`src/rtl/alu_op_decoder.sv`:
```
// MIPS-style instruction decoder feeding the integer ALU. Registered outputs behind a
// two-entry skid buffer with a flopped in_ready and a saturating illegal-instruction counter.
module alu_op_decoder #(
  parameter int unsigned CNT_WIDTH = 16
) (
  input  logic                 clk,
  input  logic                 rst,
  input  logic                 flush,
  input  logic                 in_valid,
  output logic                 in_ready,
  input  logic [31:0]          in_instr,
  output logic                 out_valid,
  input  logic                 out_ready,
  output logic [5:0]           out_funct,
  output logic [4:0]           out_shamt,
  output logic [4:0]           out_rs_idx,
  output logic [4:0]           out_rt_idx,
  output logic [4:0]           out_rd_idx,
  output logic [31:0]          out_imm,
  output logic                 out_use_imm,
  output logic                 out_reg_write,
  output logic                 out_illegal,
  output logic [CNT_WIDTH-1:0] illegal_count
);

  localparam logic [5:0] FnAdd = 6'b100000;
  localparam logic [5:0] FnSub = 6'b100010;
  localparam logic [5:0] FnAnd = 6'b100100;
  localparam logic [5:0] FnOr  = 6'b100101;
  localparam logic [5:0] FnXor = 6'b100110;
  localparam logic [5:0] FnNor = 6'b100111;
  localparam logic [5:0] FnSll = 6'b000000;
  localparam logic [5:0] FnSrl = 6'b000010;
  localparam logic [5:0] FnSra = 6'b000011;

  typedef struct packed {
    logic [5:0]  funct;
    logic [4:0]  shamt;
    logic [4:0]  rs;
    logic [4:0]  rt;
    logic [4:0]  rd;
    logic [31:0] imm;
    logic        use_imm;
    logic        reg_write;
    logic        illegal;
  } dec_t;

  dec_t dec;
  dec_t main_q, main_d, skid_q, skid_d;
  logic main_valid_q, main_valid_d;
  logic skid_valid_q, skid_valid_d;
  logic ready_q;
  logic [CNT_WIDTH-1:0] cnt_q, cnt_d;

  logic [5:0] op;
  logic       accept;
  logic       legal;

  assign op     = in_instr[31:26];
  assign accept = in_valid & ready_q & ~flush;

  always_comb begin
    dec   = '0;
    legal = 1'b1;
    unique case (op)
      6'b000000: begin
        dec.funct     = in_instr[5:0];
        dec.shamt     = in_instr[10:6];
        dec.rs        = in_instr[25:21];
        dec.rt        = in_instr[20:16];
        dec.rd        = in_instr[15:11];
        dec.reg_write = (in_instr[15:11] != 5'd0);
        unique case (in_instr[5:0])
          FnAdd, FnSub, FnAnd, FnOr, FnXor, FnNor, FnSll, FnSrl, FnSra: legal = 1'b1;
          default: legal = 1'b0;
        endcase
      end
      6'b001000, 6'b001100, 6'b001101, 6'b001110, 6'b001111: begin
        dec.rs        = in_instr[25:21];
        dec.rd        = in_instr[20:16];
        dec.use_imm   = 1'b1;
        dec.reg_write = (in_instr[20:16] != 5'd0);
        dec.imm       = {16'h0000, in_instr[15:0]};
        unique case (op)
          6'b001000: begin
            dec.funct = FnAdd;
            dec.imm   = {{16{in_instr[15]}}, in_instr[15:0]};
          end
          6'b001100: dec.funct = FnAnd;
          6'b001101: dec.funct = FnOr;
          6'b001110: dec.funct = FnXor;
          default: begin
            dec.funct = FnOr;
            dec.rs    = 5'd0;
            dec.imm   = {in_instr[15:0], 16'h0000};
          end
        endcase
      end
      default: legal = 1'b0;
    endcase
    // Illegal entries carry a neutral, non-writing add so downstream needs no special case
    if (!legal) begin
      dec         = '0;
      dec.funct   = FnAdd;
      dec.illegal = 1'b1;
    end
  end

  always_comb begin
    main_d       = main_q;
    main_valid_d = main_valid_q;
    skid_d       = skid_q;
    skid_valid_d = skid_valid_q;
    if (flush) begin
      main_valid_d = 1'b0;
      skid_valid_d = 1'b0;
    end else if (main_valid_q && !out_ready) begin
      // Main held: a new entry can only land in the skid (in_ready implies skid empty)
      if (accept) begin
        skid_d       = dec;
        skid_valid_d = 1'b1;
      end
    end else if (skid_valid_q) begin
      main_d       = skid_q;
      main_valid_d = 1'b1;
      if (accept) begin
        skid_d = dec;
      end else begin
        skid_valid_d = 1'b0;
      end
    end else begin
      main_valid_d = accept;
      if (accept) main_d = dec;
    end
  end

  always_comb begin
    cnt_d = cnt_q;
    if (accept && dec.illegal && (cnt_q != {CNT_WIDTH{1'b1}})) begin
      cnt_d = cnt_q + {{(CNT_WIDTH-1){1'b0}}, 1'b1};
    end
  end

  always_ff @(posedge clk or posedge rst) begin
    if (rst) begin
      main_q       <= '0;
      skid_q       <= '0;
      main_valid_q <= 1'b0;
      skid_valid_q <= 1'b0;
      ready_q      <= 1'b1;
      cnt_q        <= '0;
    end else begin
      main_q       <= main_d;
      skid_q       <= skid_d;
      main_valid_q <= main_valid_d;
      skid_valid_q <= skid_valid_d;
      ready_q      <= ~skid_valid_d;
      cnt_q        <= cnt_d;
    end
  end

  assign in_ready      = ready_q;
  assign out_valid     = main_valid_q;
  assign out_funct     = main_q.funct;
  assign out_shamt     = main_q.shamt;
  assign out_rs_idx    = main_q.rs;
  assign out_rt_idx    = main_q.rt;
  assign out_rd_idx    = main_q.rd;
  assign out_imm       = main_q.imm;
  assign out_use_imm   = main_q.use_imm;
  assign out_reg_write = main_q.reg_write;
  assign out_illegal   = main_q.illegal;
  assign illegal_count = cnt_q;

endmodule
```
`config.mk`:
```
export PLATFORM = asap7
export DESIGN_NAME = alu_op_decoder
export DESIGN_NICKNAME = d
export VERILOG_FILES = /design/src/rtl/alu_op_decoder.sv
export SDC_FILE = /design/constraint.sdc
export NUM_CORES = 1
export LEC_CHECK = 0
export ABC_CLOCK_PERIOD_IN_PS = 640
export BUFFER_PORTS_ARGS = -buffer_cell BUFx2_ASAP7_75t_R
export CORE_ASPECT_RATIO = 0.75
export CORE_UTILIZATION = 30
export CORNER = TC
export DETAILED_ROUTE_END_ITERATION = 7
export PLACE_DENSITY = 0.51
export SKIP_CTS_REPAIR_TIMING = 1
export SYNTH_ARGS = -nofsm -noshare
export SYNTH_HDL_FRONTEND = slang
export SYNTH_SLANG_ARGS = --single-unit
```
`constraint.sdc`:
```
# times in ps, capacitances in fF
create_clock -name clk -period 640 [get_ports clk]
set_input_delay 32 -clock clk [delete_from_list [all_inputs] [get_ports clk]]
set_output_delay 32 -clock clk [all_outputs]
set_load 2 [all_outputs]
```
==> flow_summary.json, run 1 <==
{
  "run_status": "finished clean",
  "nets": 1028,
  "grt.m2_usage_pct": 18.7,
  "cts_tree": "done",
  "final_util_pct": 37.7,
  "power_density_nw_per_um2": 5990,
  "drive_gt1_share_pct": 29.3,
  "synth_area_per_cell_um2": 0.145,
  "cp_slowest_cell": "BUFx3",
  "crit_start": "skid_valid_q$_DFF_PP0_",
  "fmax_mhz": 2610,
  "clock_latency_ps": 88,
  "synth-compound-area-share_pct": 23.9,
  "async_reset_ff_share_pct": 100,
  "wl_mm": 2.64,
  "pre_cts_slack_ps": 264,
  "num_rows": 59,
  "yosysWarningCount": 1,
  "ys_seq_area_share_pct": 49.1,
  "hold_path.class": "in2reg",
  "ios": 116,
  "gp_congestion": 0.545,
  "timing.final.hold_violations": 0,
  "power.internal_mw": 0.538,
  "fin_skew_ps": 16.6,
  "power.leakage_nw": 91.5,
  "worst-r2r-setup-slack_ps": 257,
  "syn-cell-area_um2": 106,
  "synth_cell_types": 34,
  "synthAdderAreaFrac_pct": 0,
  "n_fill_cell": 1754,
  "endpoint": "skid_q[25]$_DFFE_PP0P_",
  "synth_xor_area_share_pct": 2.36,
  "synthFlopType": "DFFASRHQNx1",
  "vias": 8004,
  "dr.pass1.iters": 4,
  "portBuffers": 113,
  "post_drt_wl_per_cell_um": 2.35,
  "wirelength_m2_mm": 1.20,
  "netSwitchingFraction_pct": 30.9,
  "ys_seq_elements": 137,
  "crit_path_max_incr_delay_ps": 92,
  "wl_m3_mm": 1.15,
  "cp.required_ps": 688,
  "rsz0062_at_grt": "no",
  "antenna_cells": 0,
  "cap_viol_max_count": 0,
  "fin_crit_ps": 383,
  "rr_startpoint": "skid_valid_q$_DFF_PP0_",
  "clkPwrFrac_pct": 44.1,
  "setup_tns_ps": 0,
  "die_y_um": 18.3,
  "synthSimpleGateAreaFrac_pct": 15.6,
  "grt_max_degree": 77,
  "reg2regPathDepth": 5,
  "grt_pass1_wl_mm": 3.91,
  "seqPwrFrac_pct": 36.0,
  "relSlewSlack_pct": 20.9,
  "die-area_um2": 433,
  "crit_arrival_ps": 432,
  "cts_sinks": 137,
  "peakVddDrop_v": 0.00231,
  "synth_cells": 732,
  "end_kind": "flip-flop",
  "initial_core_util_pct": 30.7,
  "synth_area_leader_cell": "DFFASRHQNx1",
  "yosys-top-cells-area": "DFFASRHQNx1 (49%), AO21x1 (7.2%), INVx1 (5.0%)",
  "layout_setup_ws_ps": 257,
  "gr-max-usage-layer": "M2",
  "track_usage_pct": 7.19,
  "grtUsagem4_pct": 2.76,
  "startpoint_type": "flip-flop",
  "dpl.hpwl_mm": 1.77,
  "fin_total_pwr_mw": 0.779,
  "cp_max_fo": 76,
  "p_sw_mw": 0.241,
  "setup_viol": 0,
  "cts_buffers": 17,
  "pwr-share-comb_pct": 19.9,
  "area_growth_pct": 22.9,
  "drc": 0,
  "yosysTopAreaCellShare_pct": 49.1,
  "ant_nets": 0,
  "vias_per_cell": 7.13,
  "worst_r2r_endpoint": "skid_q[25]$_DFFE_PP0P_",
  "m3_usage_pct": 12.1,
  "clk_pin_slew_ps": 14,
  "worstPathCellList": "BUFx3 > AOI21x1 > BUFx3 > OA211x2 > AOI21x1",
  "tightest_slew_ps": 253,
  "fin_crit_sh_pct": 59.9,
  "core_um2": 345,
  "die_width_um": 23.7,
  "grt_pass1_vias": 6839,
  "crit_type": "reg2reg",
  "dr_wl_m4_um": 218,
  "drv_slew": 0,
  "clockBufferDepth": 2,
  "synth_comb_area_leader": "compound AO/OA/AOI/OAI gates",
  "cts.htree.levels": 4,
  "grt-ovfl-total": 0,
  "cts_root_buf": "BUFx8",
  "drt_iter0_drc": 231
}
[metal layers]
metal  vias up  part of all wire [%]
M2        4610                    45
M7           -                     0
M3         447                    44
M6           0                     0
M5           0                   2.7
M1        2874                     -
M4          73                   8.3
[worst max-delay path, delay by kind of cell, from the launching register on]
family                 cells  cell delay [ps]
buffers and inverters      2              147
AOI/OAI and AO/OA          3              114
DFF                        1               67
[synthesized netlist by cell type (2+ instances only)]
cell type,number
AOI22x1,6
NOR3x1,2
OA22x2,13
AND4x1,17
OR5x1,15
BUFx6f,2
INVx1,120
OR4x1,7
OA21x2,19
OR3x1,9
AND2x2,8
NAND2x1,24
OR2x2,6
XNOR2x1,6
AOI21x1,32
OA211x2,41
OAI22x1,15
DFFASRHQNx1,137
NOR2x1,40
AO211x2,2
AOI221x1,5
XNOR2x2,9
AND3x1,47
BUFx2,53
AO21x1,87
AO32x1,2
[kinds of logic after synthesis]
logic type	after synthesis
AO/OA/AOI/OAI	225
AND/OR/NAND/NOR	177
buffers and inverters	176
flip-flops	137
XOR/XNOR	15
other	2
[sequential cells by signal, summed over array words and instances (netlist names), 4 cells and up]
signal and flops:
skid_q 59, out_imm 32, illegal_count 16, out_rd_idx 5, out_rs_idx 5, out_rt_idx 5
out_shamt 5, out_funct 4
[power groups by stage]
stage	registers [mW]	clock network (mW)	logic (mW)
2_1_floorplan	0.281	0	0.111
3_3_place_gp	0.285	0	0.152
3_5_place_dp	0.284	0	0.152
4_1_cts	0.281	0.346	0.153
5_1_grt	0.283	0.355	0.164
6_report	0.280	0.343	0.155
[worst min path at each step]
stage               depth (start not counted)  slack [ps]         start                endpoint
global route                                4         0.3  in_instr[23]  skid_q[47]$_DFFE_PP0P_
detailed placement                          2          54         flush   out_valid$_DFFE_PP0P_
finish                                      4         0.5  in_instr[14]  skid_q[38]$_DFFE_PP0P_
CTS                                         2         -32         flush   out_valid$_DFFE_PP0P_
floorplan                                   1          27         flush   out_valid$_DFFE_PP0P_
global placement                            2          54         flush   out_valid$_DFFE_PP0P_
[metrics by stage]
step                std cells  area [um2]  hold slack, ps
global route             1122         130           0.282
detailed placement       1053         120            53.9
CTS                      1085         127           -32.0
floorplan                 869         112            26.6
finish                   1122         130           0.484
global placement         1053         120            54.2
[cell usage in the layout (no fill, tap or decap), types with 15 or more instances in the layout]
cell type | netlist | final
AND3x1 | 47 | 47
AND4x1 | 17 | 17
AO21x1 | 87 | 86
AOI21x1 | 32 | 32
BUFx16f | 0 | 16
BUFx2 | 53 | 150
DFFASRHQNx1 | 137 | 137
INVx1 | 120 | 119
NAND2x1 | 24 | 24
NOR2x1 | 40 | 40
OA211x2 | 41 | 41
OA21x2 | 19 | 19
OAI22x1 | 15 | 15
OR5x1 | 15 | 15
TIEHIx1 | 1 | 137
[cell type report]
type	count	area, um2	area share, %
Multi-Input combinational cell	417	44.3	34.1
Tap cell	118	3.44	2.65
Tie cell	139	6.08	4.68
Timing Repair Buffer	159	11.7	9.02
Sequential cell	137	51.9	39.9
Clock inverter	10	1.01	0.774
Inverter	120	5.29	4.07
Clock buffer	22	6.24	4.80
(Power assumes the default switching activity.)
==> inputs of run 2 (changes only) <==
--- a/config.mk
+++ b/config.mk
@@ -5,7 +5,7 @@
 export SDC_FILE = /design/constraint.sdc
 export NUM_CORES = 1
 export LEC_CHECK = 0
-export ABC_CLOCK_PERIOD_IN_PS = 640
+export ABC_CLOCK_PERIOD_IN_PS = 370
 export BUFFER_PORTS_ARGS = -buffer_cell BUFx2_ASAP7_75t_R
 export CORE_ASPECT_RATIO = 0.75
 export CORE_UTILIZATION = 30
==> constraint.sdc (replaced) <==
# times in ps, capacitances in fF
create_clock -name clk -period 370 [get_ports clk]
set_input_delay 18.5 -clock clk [delete_from_list [all_inputs] [get_ports clk]]
set_output_delay 18.5 -clock clk [all_outputs]
set_load 2 [all_outputs]
==> run 2 against run 1 <==
Effect of this change:
- via count up 0.11%
- cell count grew 2.9%
- die area unchanged
- register-to-register slack worse by 190 ps
- global-route usage up 0.14 points
- count of clock-buffer cells in the layout up 4
- core utilization rose by 0.89 points
- the run now ends with hold timing unresolved
- critical endpoint is now out_imm[24]$_DFFE_PP0P_
- power grew 77%
- largest cell class unchanged
- clock skew decreased by 9.8 ps
- hold slack got worse by 3.6 ps
==> flow_summary.json, run 2 (synthesis gave the netlist of run 1 again) <==
{
  "mostFrequentLayoutCells": "BUFx2 (176), DFFASRHQNx1 (137), TIEHIx1 (137)",
  "die_y_um": 18.3,
  "power.internal_mw": 0.970,
  "setup_tns_ps": 0,
  "cts_buffers": 17,
  "drive_gt1_share_pct": 31.6,
  "vias_per_cell": 6.94,
  "antenna_cells": 0,
  "vias": 8013,
  "cap_viol_max_count": 0,
  "final_util_pct": 38.6,
  "timing.final.hold_violations": 1,
  "setup_viol": 0,
  "wl_mm": 2.68,
  "cts_tree": "done",
  "peakVddDrop_v": 0.00412,
  "die_width_um": 23.7,
  "clockBufferDepth": 2,
  "seqPwrFrac_pct": 35.3,
  "clk_pin_slew_ps": 13,
  "nets": 1060,
  "clock_latency_ps": 78,
  "fin_skew_ps": 6.71,
  "n_fill_cell": 1758,
  "cts_root_buf": "BUFx8",
  "tightest_slew_ps": 222,
  "run_status": "finished with violations",
  "pwr-share-comb_pct": 20.2,
  "gp_congestion": 0.537,
  "cts_sinks": 137,
  "end_kind": "flip-flop",
  "track_usage_pct": 7.33,
  "largest_register_ffs": 59,
  "power_density_nw_per_um2": 10300,
  "drt_iter0_drc": 227,
  "core_um2": 345,
  "drv_slew": 0,
  "cp_max_fo": 76,
  "hold_path.class": "in2async",
  "fin_crit_ps": 306,
  "cp.required_ps": 421,
  "p_sw_mw": 0.407,
  "holdWs_ps": -3.10,
  "fmax_mhz": 3260,
  "die-area_um2": 433,
  "rsz0062_at_grt": "no",
  "grt_pass1_wl_mm": 4.01,
  "drc": 0,
  "dr.pass1.iters": 4,
  "crit_type": "reg2reg",
  "dpl.hpwl_mm": 1.79,
  "initial_core_util_pct": 30.7,
  "ant_nets": 0,
  "area_growth_pct": 25.8,
  "cts.htree.levels": 4,
  "violations": "hold timing",
  "portBuffers": 113,
  "clkPwrFrac_pct": 44.6,
  "num_rows": 59,
  "final_common_cell": "BUFx2",
  "startpoint_type": "flip-flop",
  "top_register": "skid_q",
  "ios": 116,
  "grt_pass1_vias": 7019,
  "post_drt_wl_per_cell_um": 2.32,
  "power.leakage_nw": 95.9,
  "fin_crit_sh_pct": 82.8,
  "relSlewSlack_pct": 30.7,
  "crit_arrival_ps": 358,
  "netSwitchingFraction_pct": 29.6,
  "grt-ovfl-total": 0,
  "grt_max_degree": 77,
  "fin_total_pwr_mw": 1.38
}
==> run 2: cell types whose count changed in the layout (fill, tap and decap cells not counted), sizes merged <==
cell,previous run,this run
BUF,181,217
INV,130,126
==> run 2: final cells by class <==
cell class                 instances  area, um2  area share (%)
clock inverter                     6      0.539           0.405
inverter                         120       5.31            3.99
sequential                       137       51.9            39.0
multi-input combinational        417       44.3            33.3
tie                              139       6.08            4.57
timing repair buffer             191       14.5            10.9
clock buffer                      26       6.98            5.25
tap                              118       3.44            2.59
==> run 2: worst max-delay path, stage by stage (launching register included) <==
cell,delay (ps)
DFFASRHQNx1,81
OA21x2,35
OR3x1,33
BUFx10,30
AO21x1,44
OAI22x1,15
==> run 2: power groups by stage <==
stage / sequential, mW / combinational (mW) / clock, mW
floorplan: 0.485 / 0.193 / 0
global placement: 0.492 / 0.264 / 0
detailed placement: 0.492 / 0.265 / 0
CTS: 0.487 / 0.266 / 0.618
global route: 0.490 / 0.295 / 0.634
finish: 0.486 / 0.278 / 0.614
==> run 2: worst paths after layout <==
| check | to | from | cells past startpoint | slack (ps) |
|---|---|---|---|---|
| max | out_imm[24]$_DFFE_PP0P_ | skid_valid_q$_DFF_PP0_ | 5 | 64 |
| min | skid_q[38]$_DFFE_PP0P_ | rst | 4 | -3 |
| max reg2reg | out_imm[24]$_DFFE_PP0P_ | skid_valid_q$_DFF_PP0_ | 5 | 64 |
| min reg2reg | skid_q[26]$_DFFE_PP0P_ | skid_q[26]$_DFFE_PP0P_ | 1 | 57 |
| max in group asynchronous | skid_q[8]$_DFFE_PP0P_ | rst | 5 | 258 |
| min in group clk | skid_q[12]$_DFFE_PP0P_ | in_instr[9] | 4 | 1 |
==> run 2: through the flow <==
stage / setup slack (ps) / area (um2) / std cells
detailed placement: 64.5 / 121 / 1060
finish: 63.6 / 133 / 1154
global route: 57.6 / 133 / 1154
CTS: 65.6 / 129 / 1092
floorplan: 82.7 / 112 / 869
global placement: 66.3 / 121 / 1060
==> run 2: per-layer routing <==
metal  up-vias  wire length [um]  track usage [%]
M1        2938                 -                -
M2        4578              1170             18.9
M3         417              1200             12.8
M4          80               231             2.55
M5           0                72             2.06
M6           0                 0                0
M7           -                 0                0
